<file path="src/rtl/iod_frame_ctrl.sv">
// -----------------------------------------------------------------------------
// iod_frame_ctrl
// Frame sequencer for the 24-bit serial I/O shifter used by the Morse TX/RX
// path. One accepted start produces one frame of strobes:
//   load -> WORD_W shifts (one per bit period) -> capture -> done.
// The shifter clock inputs are fed from these strobes.
//
// Every output is a register. The value it takes at a clock edge is decoded
// from the state held before that edge. As a result, the strobes appear one
// cycle after the state that produces them is entered.
//
// Optional feature macro: IODC_OVERRUN_EN
//   When defined, the block adds a sticky 'overrun' output. The flag is set
//   when a start request arrives while a frame is in progress. It is cleared
//   by the next accepted start.
// -----------------------------------------------------------------------------
module iod_frame_ctrl #(
  parameter int unsigned WORD_W = 24,
  parameter int unsigned DIV_W  = 16
) (
  input  logic              clk,
  input  logic              rst,
  input  logic              start,
  input  logic              abort,
  input  logic [WORD_W-1:0] tx_data,
  input  logic [DIV_W-1:0]  baud_div,
  input  logic [WORD_W-1:0] iod_dr,
  output logic [WORD_W-1:0] iod_dw,
  output logic              iod_load,
  output logic              iod_shift,
  output logic              iod_capt,
  output logic              iod_enw,
  output logic              busy,
  output logic              done,
  output logic [WORD_W-1:0] rx_data,
  output logic              rx_valid
`ifdef IODC_OVERRUN_EN
  ,
  output logic              overrun
`endif
);

  // The bit counter must be able to hold WORD_W itself, so it has one extra value.
  localparam int unsigned BC_W = $clog2(WORD_W + 1);
  localparam logic [BC_W-1:0]  LAST_BIT = BC_W'(WORD_W - 1);
  localparam logic [BC_W-1:0]  BC_ONE   = BC_W'(1);
  localparam logic [DIV_W-1:0] DIV_ONE  = DIV_W'(1);
  localparam logic [DIV_W-1:0] DIV_ZERO = {DIV_W{1'b0}};

  typedef enum logic [2:0] {
    ST_IDLE  = 3'd0,
    ST_LOAD  = 3'd1,
    ST_SHIFT = 3'd2,
    ST_CAPT  = 3'd3,
    ST_DONE  = 3'd4
  } state_t;

  state_t            state_r, state_s;
  logic [DIV_W-1:0]  div_r, div_s;
  logic [DIV_W-1:0]  cnt_r, cnt_s;
  logic [BC_W-1:0]   bit_cnt_r, bit_cnt_s;
  logic [WORD_W-1:0] iod_dw_r, iod_dw_s;
  logic [WORD_W-1:0] rx_data_r, rx_data_s;
  logic              iod_load_r, iod_load_s;
  logic              iod_shift_r, iod_shift_s;
  logic              iod_capt_r, iod_capt_s;
  logic              iod_enw_r, iod_enw_s;
  logic              busy_r, busy_s;
  logic              done_r, done_s;
  logic              rx_valid_r;
  logic              accept_s;
  logic              frame_act_s;

  // A frame is active whenever the FSM is outside IDLE.
  // A start is taken only in IDLE, and an abort in the same cycle blocks it.
  assign frame_act_s = (state_r != ST_IDLE);
  assign accept_s    = (state_r == ST_IDLE) && start && !abort;

  // Next-state, counter and registered-output decode.
  always_comb begin
    state_s     = state_r;
    div_s       = div_r;
    cnt_s       = cnt_r;
    bit_cnt_s   = bit_cnt_r;
    iod_dw_s    = iod_dw_r;
    rx_data_s   = rx_data_r;
    iod_load_s  = 1'b0;
    iod_shift_s = 1'b0;
    iod_capt_s  = 1'b0;
    iod_enw_s   = 1'b0;
    busy_s      = 1'b0;
    done_s      = 1'b0;

    if (abort && frame_act_s) begin
      // Cancel: back to IDLE with every strobe low and rx_data untouched.
      state_s   = ST_IDLE;
      cnt_s     = DIV_ZERO;
      bit_cnt_s = {BC_W{1'b0}};
    end else begin
      case (state_r)
        ST_IDLE: begin
          if (accept_s) begin
            iod_dw_s = tx_data;
            div_s    = (baud_div == DIV_ZERO) ? DIV_ONE : baud_div;
            state_s  = ST_LOAD;
          end else begin
            state_s = ST_IDLE;
          end
        end
        ST_LOAD: begin
          iod_load_s = 1'b1;
          iod_enw_s  = 1'b1;
          busy_s     = 1'b1;
          bit_cnt_s  = {BC_W{1'b0}};
          cnt_s      = div_r;
          state_s    = ST_SHIFT;
        end
        ST_SHIFT: begin
          iod_enw_s = 1'b1;
          busy_s    = 1'b1;
          // cnt_r never holds 0 here. Using <= keeps a corrupted count from stalling the frame.
          if (cnt_r <= DIV_ONE) begin
            iod_shift_s = 1'b1;
            cnt_s       = div_r;
            bit_cnt_s   = bit_cnt_r + BC_ONE;
            if (bit_cnt_r >= LAST_BIT) begin
              state_s = ST_CAPT;
            end else begin
              state_s = ST_SHIFT;
            end
          end else begin
            cnt_s = cnt_r - DIV_ONE;
          end
        end
        ST_CAPT: begin
          iod_capt_s = 1'b1;
          iod_enw_s  = 1'b1;
          busy_s     = 1'b1;
          state_s    = ST_DONE;
        end
        ST_DONE: begin
          iod_enw_s = 1'b1;
          busy_s    = 1'b1;
          done_s    = 1'b1;
          rx_data_s = iod_dr;
          state_s   = ST_IDLE;
        end
        default: begin
          state_s   = ST_IDLE;
          cnt_s     = DIV_ZERO;
          bit_cnt_s = {BC_W{1'b0}};
        end
      endcase
    end
  end

  // State, counters and output registers, cleared asynchronously by rst.
  always_ff @(posedge clk or negedge rst) begin
    if (!rst) begin
      state_r     <= ST_IDLE;
      div_r       <= DIV_ZERO;
      cnt_r       <= DIV_ZERO;
      bit_cnt_r   <= {BC_W{1'b0}};
      iod_dw_r    <= {WORD_W{1'b0}};
      rx_data_r   <= {WORD_W{1'b0}};
      iod_load_r  <= 1'b0;
      iod_shift_r <= 1'b0;
      iod_capt_r  <= 1'b0;
      iod_enw_r   <= 1'b0;
      busy_r      <= 1'b0;
      done_r      <= 1'b0;
      rx_valid_r  <= 1'b0;
    end else begin
      state_r     <= state_s;
      div_r       <= div_s;
      cnt_r       <= cnt_s;
      bit_cnt_r   <= bit_cnt_s;
      iod_dw_r    <= iod_dw_s;
      rx_data_r   <= rx_data_s;
      iod_load_r  <= iod_load_s;
      iod_shift_r <= iod_shift_s;
      iod_capt_r  <= iod_capt_s;
      iod_enw_r   <= iod_enw_s;
      busy_r      <= busy_s;
      done_r      <= done_s;
      rx_valid_r  <= done_s;
    end
  end

`ifdef IODC_OVERRUN_EN
  logic overrun_r, overrun_s;

  // Sticky overrun: an accepted start clears the flag, but a same-cycle overrun wins.
  always_comb begin
    overrun_s = overrun_r;
    if (start && frame_act_s) begin
      overrun_s = 1'b1;
    end else if (accept_s) begin
      overrun_s = 1'b0;
    end else begin
      overrun_s = overrun_r;
    end
  end

  // Overrun flag register.
  always_ff @(posedge clk or negedge rst) begin
    if (!rst) begin
      overrun_r <= 1'b0;
    end else begin
      overrun_r <= overrun_s;
    end
  end

  assign overrun = overrun_r;
`endif

  assign iod_dw    = iod_dw_r;
  assign iod_load  = iod_load_r;
  assign iod_shift = iod_shift_r;
  assign iod_capt  = iod_capt_r;
  assign iod_enw   = iod_enw_r;
  assign busy      = busy_r;
  assign done      = done_r;
  assign rx_data   = rx_data_r;
  assign rx_valid  = rx_valid_r;

endmodule

</file>
<file path="config.mk">
export PLATFORM = ihp-sg13g2
export DESIGN_NAME = iod_frame_ctrl
export DESIGN_NICKNAME = d
export VERILOG_FILES = /design/src/rtl/iod_frame_ctrl.sv
export SDC_FILE = /design/constraint.sdc
export NUM_CORES = 1
export LEC_CHECK = 0
export BUFFER_PORTS_ARGS = -buffer_cell sg13g2_buf_4
export CAP_MARGIN = 20
export CORE_UTILIZATION = 50
export DETAILED_ROUTE_END_ITERATION = 7
export GPL_TIMING_DRIVEN = 0
export MAX_ROUTING_LAYER = Metal4
export PLACE_DENSITY = 0.78
export SETUP_SLACK_MARGIN = 0.2
export SYNTH_ARGS = -nofsm -noshare
export SYNTH_HDL_FRONTEND = slang
export SYNTH_SLANG_ARGS = --single-unit
</file>
<file path="constraint.sdc">
create_clock -name clk -period 2.09 [get_ports clk]
set_input_delay 0.418 -clock clk [delete_from_list [all_inputs] [get_ports clk]]
set_output_delay 0.418 -clock clk [all_outputs]
set_load 0.05 [all_outputs]
</file>
<file path="ihp-sg13g2_excerpts/config.mk">
# Excerpt of ihp-sg13g2/config.mk
# The design's config.mk overrides what is set with ?=.
export DONT_USE_CELLS += \
sg13g2_lgcp_1 \
sg13g2_sighold \
sg13g2_slgcp_1 \
sg13g2_dfrbp_2
export IO_PLACER_V ?= Metal2
export IO_PLACER_H ?= Metal3
export CORE_MARGIN ?= 17.5
export PLACE_DENSITY ?= 0.65
export MIN_ROUTING_LAYER    ?= Metal2
export MAX_ROUTING_LAYER    ?= Metal5
</file>
<file path="ihp-sg13g2_excerpts/tech.lef">
# Excerpt of ihp-sg13g2/lef/sg13g2_tech.lef
LAYER Metal2
  TYPE ROUTING ;
  DIRECTION VERTICAL ;
  PITCH 0.48 ;
  WIDTH 0.20 ;
END Metal2
LAYER Metal3
  TYPE ROUTING ;
  DIRECTION HORIZONTAL ;
  PITCH 0.42 ;
  WIDTH 0.20 ;
END Metal3
LAYER Metal4
  TYPE ROUTING ;
  DIRECTION VERTICAL ;
  PITCH 0.48 ;
  WIDTH 0.20 ;
END Metal4
LAYER Metal5
  TYPE ROUTING ;
  DIRECTION HORIZONTAL ;
  PITCH 0.42 ;
  WIDTH 0.20 ;
END Metal5
# Excerpt of ihp-sg13g2/lef/sg13g2_stdcell.lef
SITE CoreSite
  CLASS CORE ;
  SIZE 0.48 BY 3.78 ;
END CoreSite
</file>
<file path="ihp-sg13g2_excerpts/setRC.tcl">
# Excerpt of ihp-sg13g2/setRC.tcl
# Resistance in kohm and capacitance in pF, per um of wire. Final timing uses extracted values instead.
set_layer_rc -layer Metal2 -resistance 2.53519E-03 -capacitance 1.69121E-04
set_layer_rc -layer Metal3 -resistance 1.54329E-03 -capacitance 1.82832E-04
set_layer_rc -layer Metal4 -resistance 6.31424E-04 -capacitance 1.66454E-04
set_layer_rc -layer Metal5 -resistance 6.84051E-04 -capacitance 8.57431E-05
set_wire_rc -signal -resistance 2.07259E-03 -capacitance 1.73072E-04
set_wire_rc -clock -resistance 2.48603E-03 -capacitance 1.44812E-04
</file>
<file path="ihp-sg13g2_excerpts/cells.lib">
/* Excerpt of the cell library that the flow read, with its values unchanged. It holds, for a
   selection of cell families, the type with the most total area after synthesis (run 1). It also
   covers part of the worst setup path after synthesis (run 1). Delay tables are given for some arcs
   of that path, cut to the rows and columns near its slews and loads. Where several tables fit an
   arc's edges, the slowest sets its delay; tables that set no delay on this path are left out. The
   other tables are samples, cut to their first index points. Other cells, attributes and tables are
   omitted. */
/* ihp-sg13g2/lib/sg13g2_stdcell_typ_1p20V_25C.lib */
library (sg13g2_stdcell_typ_1p20V_25C) {
  delay_model : table_lookup;
  capacitive_load_unit (1,pf);
  leakage_power_unit : "1pW";
  time_unit : "1ns";
  voltage_unit : "1V";
  input_threshold_pct_fall : 50;
  input_threshold_pct_rise : 50;
  nom_temperature : 25;
  nom_voltage : 1.2;
  output_threshold_pct_fall : 50;
  output_threshold_pct_rise : 50;
  slew_lower_threshold_pct_fall : 20;
  slew_lower_threshold_pct_rise : 20;
  slew_upper_threshold_pct_fall : 80;
  slew_upper_threshold_pct_rise : 80;
  operating_conditions (sg13g2_stdcell_typ_1p20V_25C) {
    process : 1;
    temperature : 25;
    voltage : 1.2;
  }
  lu_table_template (TIMING_DELAY_7x7ds1) {
    variable_1 : input_net_transition;
    variable_2 : total_output_net_capacitance;
  }
  power_lut_template (passive_POWER_7x1ds1) {
    variable_1 : input_transition_time;
  }
  cell (sg13g2_a21o_1) {
    area : 12.7008;
    pin (X) {
      direction : "output";
      function : "((A1*A2)+B1)";
      max_capacitance : 0.3;
      timing () {
        related_pin : "B1";
        timing_sense : positive_unate;
        timing_type : combinational;
        when : "(A1 * !A2)";
        cell_fall (TIMING_DELAY_7x7ds1) {
          index_1 ("0.0186, 0.0966, 0.174");
          index_2 ("0.001, 0.0234");
          values ( \
            "0.0901402, 0.154753", \
            "0.12255, 0.187535", \
            "0.146158, 0.212662" \
          );
        }
      }
    }
    pin (A1) {
      direction : "input";
      capacitance : 0.00271758;
    }
    pin (A2) {
      direction : "input";
      capacitance : 0.00280734;
    }
    pin (B1) {
      direction : "input";
      capacitance : 0.00263163;
    }
  }
  cell (sg13g2_buf_8) {
    area : 23.5872;
    pin (X) {
      direction : "output";
      function : "A";
      max_capacitance : 2.4;
      timing () {
        related_pin : "A";
        timing_sense : positive_unate;
        timing_type : combinational;
        cell_rise (TIMING_DELAY_7x7ds1) {
          index_1 ("0.174, 0.3294, 0.6408");
          index_2 ("0.001, 0.1872");
          values ( \
            "0.118276, 0.194256", \
            "0.153844, 0.234287", \
            "0.202884, 0.292883" \
          );
        }
      }
    }
    pin (A) {
      direction : "input";
      capacitance : 0.00856578;
    }
  }
  cell (sg13g2_dfrbpq_1) {
    area : 48.9888;
    cell_leakage_power : 510.516;
    pin (Q) {
      direction : "output";
      function : "IQ";
      max_capacitance : 0.3;
      timing () {
        related_pin : "CLK";
        timing_sense : non_unate;
        timing_type : rising_edge;
        cell_fall (TIMING_DELAY_7x7ds1) {
          index_1 ("0.0186, 0.0966");
          index_2 ("0.001, 0.0234");
          values ( \
            "0.154285, 0.209118", \
            "0.191894, 0.246853" \
          );
        }
      }
    }
    pin (CLK) {
      direction : "input";
      capacitance : 0.00276968;
      internal_power () {
        rise_power (passive_POWER_7x1ds1) {
          index_1 ("0.0186, 0.0966, 0.174");
          values ( \
            "0.0110468, 0.0106605, 0.0106869" \
          );
        }
      }
    }
    pin (D) {
      direction : "input";
      capacitance : 0.00141962;
    }
    pin (RESET_B) {
      direction : "input";
      capacitance : 0.00508666;
    }
    ff (IQ,IQN) {
      clear : "RESET_B'";
      clocked_on : "CLK";
      next_state : "D";
    }
  }
  cell (sg13g2_mux2_1) {
    area : 18.144;
    cell_leakage_power : 246.339;
    pin (X) {
      direction : "output";
      function : "(!S*A0)+(S*A1)";
      max_capacitance : 0.3;
      timing () {
        related_pin : "S";
        timing_sense : positive_unate;
        timing_type : combinational;
        when : "(!A0 * A1)";
        cell_fall (TIMING_DELAY_7x7ds1) {
          index_1 ("0.0966, 0.174, 0.3294");
          index_2 ("0.001, 0.0234");
          values ( \
            "0.13872, 0.20482", \
            "0.160688, 0.228133", \
            "0.194421, 0.265247" \
          );
        }
      }
    }
    pin (A0) {
      direction : "input";
      capacitance : 0.00278055;
    }
    pin (A1) {
      direction : "input";
      capacitance : 0.00288461;
    }
    pin (S) {
      direction : "input";
      capacitance : 0.00505031;
    }
  }
  cell (sg13g2_nand4_1) {
    area : 10.8864;
    pin (Y) {
      direction : "output";
      function : "!(A*B*C*D)";
      max_capacitance : 0.3;
      timing () {
        related_pin : "C";
        timing_sense : negative_unate;
        timing_type : combinational;
        cell_fall (TIMING_DELAY_7x7ds1) {
          index_1 ("0.0186, 0.0966, 0.174");
          index_2 ("0.001, 0.0234");
          values ( \
            "0.0791897, 0.257114", \
            "0.10484, 0.287102", \
            "0.122763, 0.31317" \
          );
        }
      }
    }
    pin (A) {
      direction : "input";
      capacitance : 0.00287103;
    }
    pin (B) {
      direction : "input";
      capacitance : 0.00301034;
    }
    pin (C) {
      direction : "input";
      capacitance : 0.00302907;
    }
    pin (D) {
      direction : "input";
      capacitance : 0.00299934;
    }
  }
  cell (sg13g2_o21ai_1) {
    area : 9.072;
    cell_leakage_power : 126.64;
    pin (Y) {
      direction : "output";
      function : "!((A1+A2)*B1)";
      max_capacitance : 0.3;
    }
    pin (A1) {
      direction : "input";
      capacitance : 0.00337155;
    }
    pin (A2) {
      direction : "input";
      capacitance : 0.0033406;
    }
    pin (B1) {
      direction : "input";
      capacitance : 0.00320963;
    }
  }
}
</file>
## Word-level counts from Yosys, hierarchy flattened

Index checks and enable logic that the tools add are counted.

| storage, ports and cells | value |
|---|---|
| bits in registers | 93 |
| bits of input ports | 68 |
| output and inout port bits | 55 |
| logic and storage cells | 57 |

| cells by class | value |
|---|---|
| add/subtract/negate cells | 2 |
| magnitude comparators | 2 |
| equality and inequality tests | 6 |
| multiplexer cells | 23 |
| bitwise operators | 1 |
| reductions and logical operators | 12 |

Operators with widths:

| cell | number |
|---|---|
| $mux W16 | 3 |
| $pmux W16 S3 | 1 |
| $le A16 B1 Y1 const B | 1 |
| $logic_not A16 Y1 | 1 |
| $sub A16 B1 Y16 const B | 1 |
| $mux W1 | 13 |
| $pmux W3 S4 | 1 |
| $mux W5 | 2 |
| $pmux W5 S2 | 1 |
| $eq A3 B2 Y1 const B | 2 |
| $mux W3 | 2 |
| $add A5 B1 Y5 const B | 1 |
| $ge A5 B5 Y1 const B | 1 |
| $reduce_and A2 Y1 | 2 |
| $reduce_or A4 Y1 | 1 |
| $eq A3 B1 Y1 const B | 1 |
| $eq A3 B3 Y1 const B | 1 |
| $logic_and A1 B1 Y1 | 3 |
| $logic_not A3 Y1 | 1 |
| $ne A3 B3 Y1 const B | 1 |
| $reduce_and A3 Y1 | 1 |
| $reduce_bool A3 Y1 | 1 |
| $reduce_or A3 Y1 | 1 |
| $ne A2 B1 Y1 const B | 1 |
| other kinds (2) | 2 |

## Longest topological paths before layout

Gate-level depths: netlist (run 1).

| logic depth | value |
|---|---|
| depth after elaboration | 6 |
| depth in mapped cells | 7 |
| depth with buffers taken out | 5 |

## Worst setup path before layout (run 1)

No wires, ideal clock.

| timing path | value |
|---|---|
| kind | register to register |
| start point | register cnt_r[1] |
| end point | register bit_cnt_r[4] |
| library setup time | 0.119 ns |
| data arrival time | 1.187 ns |
| required time | 1.971 ns |
| slack | 0.784 ns |
| cell stages (with the launch flop) | 7 |
| buffers on the path | 1 |
| period minus slack after synthesis | 1.306 ns |
| cell sequence | dfrbpq_1 -> or4_2 -> nor4_2 -> buf_8 -> nand4_1 -> mux2_1 -> a21o_1 |

| on the way | value |
|---|---|
| longest elaborated chain between the ends | 3 |

RTL lines:

| element | line | RTL |
|---|---|---|
| start: declaration | 60 | `logic [DIV_W-1:0] cnt_r, cnt_s;` |
| start signal: assignment | 176 | `cnt_r <= cnt_s;` |
| $le A16 B1 Y1 | 122 | `if (cnt_r <= DIV_ONE) begin` |
| $ne A3 B3 Y1 (no line) | n/a |  |
| $reduce_and A2 Y1 (no line) | n/a |  |
| end signal: assignment | 163 | `bit_cnt_r <= {BC_W{1'b0}};` |
| end signal: assignment | 177 | `bit_cnt_r <= bit_cnt_s;` |
| end: declaration | 61 | `logic [BC_W-1:0] bit_cnt_r, bit_cnt_s;` |

Every way passes these cells.
A chain may end at the register's enable or synchronous reset.

## Worst setup path after layout (run 1)

Same ends and word-level chain as after synthesis.

## Use of the excerpt's cells after synthesis (run 1)

Instances and area:

| library cell | number | total area (µm²) |
|---|---|---|
| dfrbpq_1 | 93 | 4556.0 |
| mux2_1 | 65 | 1179.4 |
| o21ai_1 | 23 | 208.7 |
| nand4_1 | 7 | 76.2 |
| buf_8 | 3 | 70.8 |
| a21o_1 | 3 | 38.1 |
| other types (23) | 142 | 1318.6 |
| all cells | 336 | 7447.6 |

## Worst setup path after synthesis (run 1), arc by arc

No wires, ideal clock.

| start of the path | value |
|---|---|
| kind | register to register |
| clock arrival at the launching flip-flop | 0.0000 ns |

Arc by arc:

| library cell | timing arc | edges | slew at the input (ns) | load capacitance (pF) | arc delay (ns) |
|---|---|---|---|---|---|
| dfrbpq_1 | CLK -> Q | rise -> fall | 0.0000 | 0.0194 | 0.1904 |
| or4_2 | A -> X | fall -> fall | 0.0673 | 0.0140 | 0.2778 |
| nor4_2 | B -> Y | fall -> rise | 0.0706 | 0.0172 | 0.2211 |
| buf_8 | A -> X | rise -> rise | 0.2057 | 0.0313 | 0.1380 |
| nand4_1 | C -> Y | rise -> fall | 0.0374 | 0.0050 | 0.1174 |
| mux2_1 | S -> X | fall -> fall | 0.0993 | 0.0026 | 0.1441 |
| a21o_1 | B1 -> X | fall -> fall | 0.0342 | 0.0014 | 0.0979 |

| end of the path | value |
|---|---|
| data arrival time | 1.1867 ns |
| required time | 1.9711 ns |
| slack | 0.7844 ns |

==> results of run 1 <==
-- critical path: stages, from the launching register on --
cell and delay [ns]:
dfrbpq_1 0.22, or4_2 0.30, nor4_2 0.26, buf_8 0.14, buf_1 0.16, nand4_1 0.17
mux2_1 0.15, a21o_1 0.10
-- cell families after synthesis --
group,count (synthesis),share of synthesized area
AND/OR/NAND/NOR,97,0.120
flip-flops,93,0.612
multiplexers,65,0.158
AO/OA/AOI/OAI,50,0.0662
buffers and inverters,26,0.0336
XOR/XNOR,5,0.00974
-- what timing repair did --
item	4_1_cts	5_1_grt
hold buffers	0	0
gates resized for setup	0	1
endpoints found under the setup margin	0	6
-- through the flow --
| stage | std cells | utilization | instance area (sq um) | power (W) |
|---|---|---|---|---|
| 2_1_floorplan | 336 | - | 7450 | 0.00402 |
| 4_1_cts | 507 | 0.691 | 9840 | 0.00557 |
| 6_report | 507 | 0.692 | 9850 | 0.00556 |
| 3_5_place_dp | 487 | 0.663 | 9430 | 0.00456 |
| 5_1_grt | 507 | 0.692 | 9850 | 0.00579 |
| 3_3_place_gp | 458 | 0.648 | 9220 | 0.00450 |
-- where the power goes --
group	switching [W]	internal, W
sequential	0.000201	0.00291
clock	0.000425	0.000581
combinational	0.000787	0.000657
-- per-layer routing --
layer | GRT usage | vias up | part of all wire
Metal3 | 0.139 | 55 | 0.46
Metal4 | 0.000742 | 0 | 0.016
Metal5 | - | - | 0
Metal1 | - | 1626 | -
Metal2 | 0.209 | 1418 | 0.53
-- cell type report --
| cell class | count | share of cell area |
|---|---|---|
| inverters | 7 | 0.00387 |
| multi-input cells | 217 | 0.269 |
| flip-flops and latches | 93 | 0.463 |
| clock buffers | 17 | 0.0398 |
| repair buffers | 151 | 0.201 |
| plain buffers | 19 | 0.0216 |
| clock inverters | 3 | 0.00166 |
-- placed cells by master (no fill, tap or decap) --
master	count
buf_4	126
dfrbpq_1	93
mux2_1	65
buf_1	40
o21ai_1	23
buf_8	19
nand2_1	18
nand3_1	15
nor2_1	14
a22oi_1	13
and2_1	10
inv_1	10
a21oi_1	10
nor3_1	9
nand4_1	7
nor4_1	5
nor2b_1	4
xnor2_1	4
nand2b_1	3
a21o_1	3
or2_2	3
nor4_2	2
and3_1	2
or4_2	2
or3_2	2
buf_2	2
or2_1	1
a221oi_1	1
xor2_1	1
-- registers in the layout (all words and copies together) (netlist names) --
name and flops:
rx_valid 1, iod_load 1, bit_cnt_r 5, rx_data 24, iod_dw 24, busy 1, iod_capt 1, cnt_r 16
state_r 3, div_r 16, iod_shift 1
-- path summary, 6_finish.rpt --
check                          endpoint      from  cells after the start  slack [ns]
setup / recovery           bit_cnt_r[4]  cnt_r[1]                      7        0.47
hold / removal                     busy     abort                      2        0.24
setup reg to reg           bit_cnt_r[4]  cnt_r[1]                      7        0.47
hold reg to reg                div_r[0]  div_r[0]                      2        0.30
max in group asynchronous      div_r[7]       rst                      5        0.81
min in group asynchronous      div_r[2]       rst                      2        0.50
==> impl_metrics.csv, run 1 <==
group,metric,value,unit
status,status,"finished, violations left",
status,violations,"fanout limit",
grt,overflow,0,
worst_setup_path,critical_path_required,2.31,ns
synth,ys_top_cells_by_area,"dfrbpq_1 61%, mux2_1 16%, o21ai_1 2.8%",
power,p_leak,358,nW
routing,post_drt_via_cell_ratio,6.11,
sta,maxSlewViolCount,0,
sta,rsz0062_at_grt,"false",
sta,max_freq,618,MHz
grt,grt_util_all_layers,0.118,
sta,fin_crit,1.62,ns
synth,synth.avg_cell_area,22.2,sq um
final_layout,drive_gt1_frac,0.308,
routing,ant_nets,0,
placed_design,io_buffers,122,
clocking,numCtsBuffers,17,
sta,clock_skew,0.00322,ns
final_layout,ff_latch_area,0.00456,sq mm
sta,period_share,0.774,
floorplan,rows,31,
power,power_density,565,mW/mm^2
clocking,cts.htree.levels,4,
clocking,clk_path_buf_depth,2,
worst_setup_path,path_class,"flip-flop to flip-flop",
routing,drc,0,
sta,hold_viol,0,
synth,synth_seq_cells,93,
synth,yosysSeqAreaShare,0.612,
sta,relSlewSlack,0.779,
clocking,post-cts-setup-buffers,0,
floorplan,fp.dieW,157,um
clocking,cts_tree,"built",
clocking,cts_root_buf,"buf_4",
placed_design,gp_congestion,0.628,
floorplan,die_h,157,um
final_layout,antenna_cells,0,
routing,route.metal4.wl,252,um
job,drv_cap,0,
routing,wl_per_cell,30.2,um
floorplan,dieArea,0.0247,sq mm
synth,synth_cell_types,29,
synth,synth_common_cells,"93 x dfrbpq_1, 65 x mux2_1, 23 x o21ai_1",
routing,firstDrtPassIters,4,
synth,synth_nets,404,
routing,vias,3099,
final_layout,area_delta_synth_final,32.2,%
worst_setup_path,worstSetupEndpointType,"flip-flop",
clocking,clock_sinks,93,
routing,drt-total-wl,15.3,mm
routing,wl_metal2,8.07,mm
synth,synth_ff_type,"dfrbpq_1",
sta,tightestPinTransition,0.554,ns
placed_design,dpl_worst_slack,0.327,ns
floorplan,core_area,0.0142,sq mm
sta,setup_tns,0,ns
power,ir_drop,10.5,mV
synth,synth_most_common_cell,"dfrbpq_1",
synth,synth_top_area_cell,"dfrbpq_1",
grt,grt_first_pass_wirelength,23.4,mm
sta,hold-worst-slack,0.241,ns
floorplan,taps,0,
worst_setup_path,cp-start-kind,"flip-flop",
final_layout,finalNetCount,574,
final_layout,nFillCells,646,
grt,grt_max_degree,17,
worst_hold_path,hold_path.class,"primary input to flip-flop",
sta,finalSetupViolCount,0,
final_layout,multiInputGateArea,0.00265,sq mm
grt,antenna_found_initial,0,
grt,grt_pass1_vias,3351,
synth,synth_top_area_share,0.612,
floorplan,initial_core_util,0.523,
synth,yosys_warnings,1,
sta,drv_fanout,1,
routing,drtIter0Drc,212,
clocking,clk_pin_slew,0.04,ns
routing,dr_wl_metal3,6.98,mm
worst_setup_path,worstPathMaxFanout,8,
synth,synth_cells,336,
placed_design,dp_hpwl,12.4,mm
floorplan,ioPinCount,123,
worst_setup_path,arrival,1.84,ns
sta,fin_ws,0.472,ns
clocking,insertion_delay,0.33,ns
synth,syn_area,0.00745,sq mm
Note: power is estimated with default switching activity, not from simulation.
==> inputs of run 2 (changes only) <==
clock period = 1.5 ns   (was 2.09 ns; I/O delays follow)
==> run 2 against run 1 <==
  * Critical path type unchanged
  * Cell count rose by 5.9%
  * Non-clock buffer count rose by 30
  * Critical path depth rose by 1
  * Count of clock-buffer cells in the layout did not move
  * The flow still finishes with violations (fanout limit)
  * Via count rose by 5.3%
  * First-iteration DRC count fell by 7.1%
==> impl_metrics.csv, run 2 (synthesis results as in run 1) <==
group,metric,value,unit
sta,fin_crit,1.30,ns
floorplan,taps,0,
clocking,clk_path_buf_depth,2,
grt,grt_first_pass_wirelength,23.4,mm
worst_setup_path,path_cells,"nor4_2, buf_1, buf_1, buf_8, buf_2, nand4_1, mux2_1, a21o_1",
final_layout,nFillCells,585,
power,power.total,0.00802,W
floorplan,die_h,157,um
worst_setup_path,r2r-start,"cnt_r[7]",
placed_design,gp_congestion,0.647,
worst_setup_path,r2r_cells,8,
routing,post_drt_via_cell_ratio,6.07,
final_layout,final_cell_mix,"126 x buf_4, 80 x dfrbpq_1, 65 x mux2_1, 56 x buf_1, 23 x o21ai_1",
sta,maxSlewViolCount,0,
final_layout,drive_gt1_frac,0.354,
status,status,"finished, violations left",
grt,antenna_found_initial,0,
floorplan,dieArea,0.0247,sq mm
clocking,clock_sinks,93,
routing,route.metal4.wl,586,um
routing,drc,0,
final_layout,finalNetCount,604,
status,violations,"fanout limit",
sta,rsz0062_at_grt,"true",
sta,max_freq,768,MHz
sta,hold_viol,0,
routing,ant_nets,0,
floorplan,core_area,0.0142,sq mm
placed_design,io_buffers,122,
clocking,clk_pin_slew,0.04,ns
sta,drv_fanout,1,
clocking,numCtsBuffers,17,
worst_setup_path,worstSetupEndpointType,"flip-flop",
worst_hold_path,hold_path.class,"primary input to flip-flop",
clocking,insertion_delay,0.34,ns
final_layout,post-route-util,0.721,
sta,clock_skew,0.00882,ns
worst_setup_path,cpPeakStageDelay,0.20,ns
grt,overflow,0,
worst_setup_path,critical_path_required,1.73,ns
worst_setup_path,reg2reg_slack,0.20,ns
floorplan,ioPinCount,123,
worst_setup_path,path_class,"flip-flop to flip-flop",
floorplan,rows,31,
final_layout,area_delta_synth_final,37.8,%
final_layout,antenna_cells,0,
final_layout,layout_commonest_cell,"buf_4",
routing,wl_metal2,8.01,mm
worst_setup_path,cp-start-kind,"flip-flop",
worst_setup_path,path_common_cell,"buf_1",
worst_setup_path,cp_slowest_cell,"dfrbpq_2",
grt,grt_util_all_layers,0.118,
routing,vias,3262,
clocking,holdBufCountCts,0,
power,power_density,782,mW/mm^2
worst_setup_path,regToRegEndpoint,"bit_cnt_r[4]",
worst_hold_path,whs_endpoint,"busy",
routing,wl_per_cell,29.2,um
routing,drtIter0Drc,197,
sta,relSlewSlack,0.907,
worst_hold_path,holdPathStages,2,
power,ir_drop,6.76,mV
final_layout,multiInputGateArea,0.00269,sq mm
job,drv_cap,0,
clocking,cts.htree.levels,4,
sta,tightestPinTransition,0.234,ns
final_layout,ff_latch_area,0.00458,sq mm
sta,period_share,0.869,
worst_setup_path,arrival,1.53,ns
grt,grt_max_degree,17,
worst_setup_path,worstPathMaxFanout,8,
floorplan,initial_core_util,0.523,
routing,top_layer,"Metal4",
routing,dr_wl_metal3,7.11,mm
placed_design,dp_hpwl,12.1,mm
grt,grt_pass1_vias,3394,
worst_hold_path,min_from,"abort",
sta,finalSetupViolCount,0,
floorplan,fp.dieW,157,um
clocking,cts_root_buf,"buf_4",
clocking,cts_tree,"built",
routing,firstDrtPassIters,4,
power,p_leak,344,nW
routing,drt-total-wl,15.7,mm
-- run 2: worst max-delay path by stage --
stage | from | to | cells after the start
after detailed placement | cnt_r[5] | cnt_r[5] | 8
final | cnt_r[7] | bit_cnt_r[4] | 8
after floorplan | cnt_r[5] | cnt_r[1] | 7
after global placement | cnt_r[4] | cnt_r[4] | 7
after global routing | cnt_r[7] | bit_cnt_r[4] | 8
after CTS | cnt_r[15] | bit_cnt_r[4] | 7
-- run 2: area by class of cell --
| type | count | share of cell area |
|---|---|---|
| Sequential cell | 93 | 0.446 |
| Multi-Input combinational cell | 217 | 0.262 |
| Timing Repair Buffer | 181 | 0.223 |
| Clock buffer | 17 | 0.0382 |
| Buffer | 19 | 0.0256 |
| Inverter | 7 | 0.00371 |
| Clock inverter | 3 | 0.00159 |
-- run 2: power by group --
group,internal (W),switching (W)
combinational,0.00108,0.00120
sequential,0.00408,0.000261
clock,0.000810,0.000592
total,0.00597,0.00205
-- run 2: what timing repair did --
action	4_1_cts	5_1_grt
setup endpoints to repair	23	69
gates resized for setup	14	28
pin swaps	4	10
setup buffers	11	18
-- run 2: critical path, delay by kind of cell (launching register included) --
kind	cells	cell delay, ns
AND/OR/NAND/NOR	2	0.33
multiplexers	1	0.16
AO/OA/AOI/OAI	1	0.10
buffers and inverters	4	0.41
flip-flops	1	0.20
-- run 2: through the flow --
stage	instances	setup slack, ns	hold WS, ns	TNS [ns]	area [sq um]
2_1_floorplan	336	0.233	0.262	0	7450
3_3_place_gp	458	-0.0166	0.276	-0.0865	9220
3_5_place_dp	488	-0.251	0.277	-2.16	9440
4_1_cts	519	0.175	0.112	0	9990
5_1_grt	537	0.0936	0.110	0	10300
6_report	537	0.197	0.128	0	10300
-- run 2: routing by layer --
| layer | vias to the layer above | track usage |
|---|---|---|
| Metal3 | 94 | 0.135 |
| Metal4 | 0 | 0.000742 |
| Metal1 | 1688 | - |
| Metal2 | 1480 | 0.213 |
| Metal5 | - | - |
==> inputs of run 3 (changes only) <==
CORE_MARGIN = 20   (was default)
CORE_UTILIZATION = 53   (was 50)
GPL_ROUTABILITY_DRIVEN = 0   (was default)
PLACE_DENSITY = 0.82   (was 0.78)
==> run 3 against run 2 <==
  * Global-route usage down 0.062 points
  * Maximum frequency down 1.4%
  * The run still ends with fanout limit unresolved
  * Die area up 1.9%
  * Hold slack about the same
  * Worst setup slack worse by 0.018 ns
  * Sequential power about the same
  * Cell count down 1.9%
  * Critical path depth down 1
  * Total power about the same
  * Clock power about the same
==> impl_metrics.csv, run 3 (synthesis results as in run 1) <==
group,metric,value,unit
worst_hold_path,hold_path.class,"primary input to flip-flop",
clocking,holdBufCountCts,0,
clocking,cts_root_buf,"buf_4",
routing,post_drt_via_cell_ratio,6.22,
routing,wl_per_cell,29.8,um
status,status,"finished, violations left",
floorplan,initial_core_util,0.556,
status,violations,"fanout limit",
final_layout,nFillCells,526,
power,ir_drop,15.1,mV
sta,drv_fanout,1,
worst_setup_path,cp_slowest_cell,"dfrbpq_1",
floorplan,dieArea,0.0251,sq mm
sta,tightestPinTransition,0.237,ns
final_layout,area_delta_synth_final,36.4,%
power,clkPwrFrac,0.176,
worst_setup_path,path_class,"flip-flop to flip-flop",
worst_setup_path,critical_path_required,1.72,ns
power,swShare,0.259,
worst_setup_path,arrival,1.55,ns
sta,relSlewSlack,0.906,
routing,drt-total-wl,15.7,mm
grt,grt_pass1_vias,3361,
routing,drc,0,
grt,overflow,0,
grt,grt_first_pass_wirelength,24.1,mm
power,p_leak,296,nW
power,p_comb_frac,0.282,
final_layout,multiInputGateArea,0.00271,sq mm
worst_setup_path,worstPathMaxFanout,8,
worst_setup_path,path_cells,"nor4_2, buf_2, buf_8, buf_1, nand4_1, mux2_1, a21o_1",
final_layout,final_cell_mix,"128 x buf_4, 85 x dfrbpq_1, 65 x mux2_1, 46 x buf_1, 23 x o21ai_1",
sta,hold_viol,0,
sta,fin_crit,1.32,ns
routing,firstDrtPassIters,4,
floorplan,taps,0,
worst_setup_path,cpPeakStageDelay,0.23,ns
grt,grt_max_degree,17,
floorplan,core_area,0.0134,sq mm
final_layout,post-route-util,0.759,
sta,maxSlewViolCount,0,
floorplan,fp.dieW,159,um
sta,finalSetupViolCount,0,
clocking,numCtsBuffers,17,
final_layout,ff_latch_area,0.00457,sq mm
final_layout,finalNetCount,594,
final_layout,layout_commonest_cell,"buf_4",
floorplan,rows,30,
floorplan,ioPinCount,123,
placed_design,io_buffers,122,
power,power_switching,0.00208,W
clocking,clk_pin_slew,0.04,ns
clocking,cts_tree,"built",
job,drv_cap,0,
floorplan,die_h,159,um
power,seqPwrFrac,0.542,
final_layout,drive_gt1_frac,0.355,
sta,max_freq,757,MHz
sta,hold-worst-slack,0.128,ns
power,power_density,790,mW/mm^2
clocking,insertion_delay,0.34,ns
grt,grt_util_all_layers,0.118,
worst_setup_path,cp-start-kind,"flip-flop",
final_layout,antenna_cells,0,
routing,drtIter0Drc,139,
sta,fin_ws,0.179,ns
sta,rsz0062_at_grt,"true",
clocking,cts.htree.levels,4,
grt,antenna_found_initial,0,
clocking,clk_path_buf_depth,2,
placed_design,dp_hpwl,12.1,mm
sta,clock_skew,0.00561,ns
sta,setup_tns,0,ns
placed_design,dpl_worst_slack,-0.247,ns
worst_setup_path,worstSetupEndpointType,"flip-flop",
power,internal_power,0.00595,W
routing,vias,3277,
sta,period_share,0.881,
routing,ant_nets,0,
clocking,clock_sinks,93,
==> run 3: repair_timing <==
action                     4_1_cts  5_1_grt
pin swaps                        5        9
setup endpoints to repair       33       65
gates cloned                     0        0
setup buffers                    9       11
resized for setup               18       15
==> run 3: power by group through the flow <==
| stage | Clock [W] | Combinational, W | Sequential (W) |
|---|---|---|---|
| 2_1_floorplan | 0 | 0.000902 | 0.00470 |
| 3_3_place_gp | 0 | 0.00191 | 0.00434 |
| 3_5_place_dp | 0 | 0.00199 | 0.00436 |
| 4_1_cts | 0.00144 | 0.00216 | 0.00433 |
| 5_1_grt | 0.00153 | 0.00239 | 0.00439 |
| 6_report | 0.00142 | 0.00227 | 0.00435 |
==> run 3: final timing paths <==
kind,from,end,slack (ns),cells after the start
min in group asynchronous,rst,rx_data[7],0.27,2
worst max register to register,cnt_r[4],bit_cnt_r[4],0.18,7
worst max-delay path,cnt_r[4],bit_cnt_r[4],0.18,7
max in group asynchronous,rst,rx_data[10],0.65,4
worst min-delay path,abort,busy,0.13,2
worst min register to register,div_r[0],div_r[0],0.29,2
==> run 3: cell type report <==
class	instances	share of cell area
clock inverters	3	0.00161
repair buffers	171	0.218
flip-flops and latches	93	0.450
plain buffers	19	0.0223
clock buffers	17	0.0386
multi-input cells	217	0.266
inverters	7	0.00375
==> run 3: critical path, delay by kind of cell (launching register included) <==
kind	cells	cell delay, ns
compound gates	1	0.11
buf+inv	3	0.38
flops	1	0.23
mux	1	0.16
simple gates	2	0.34
==> run 3: per-stage QoR <==
step                total power [W]  std cells  cell area, sq um
finish                      0.00803        527             10200
detailed placement          0.00635        487              9430
floorplan                   0.00560        336              7450
CTS                         0.00794        516             10000
global route                0.00832        527             10200
global placement            0.00626        458              9220
==> run 3: metal layers <==
metal	vias up	global-route usage	wire length (um)	share of wire
Metal1	1658	-	-	-
Metal2	1538	0.201	7670	0.49
Metal3	81	0.142	7490	0.48
Metal4	0	0.00268	548	0.035
Metal5	-	-	0	0
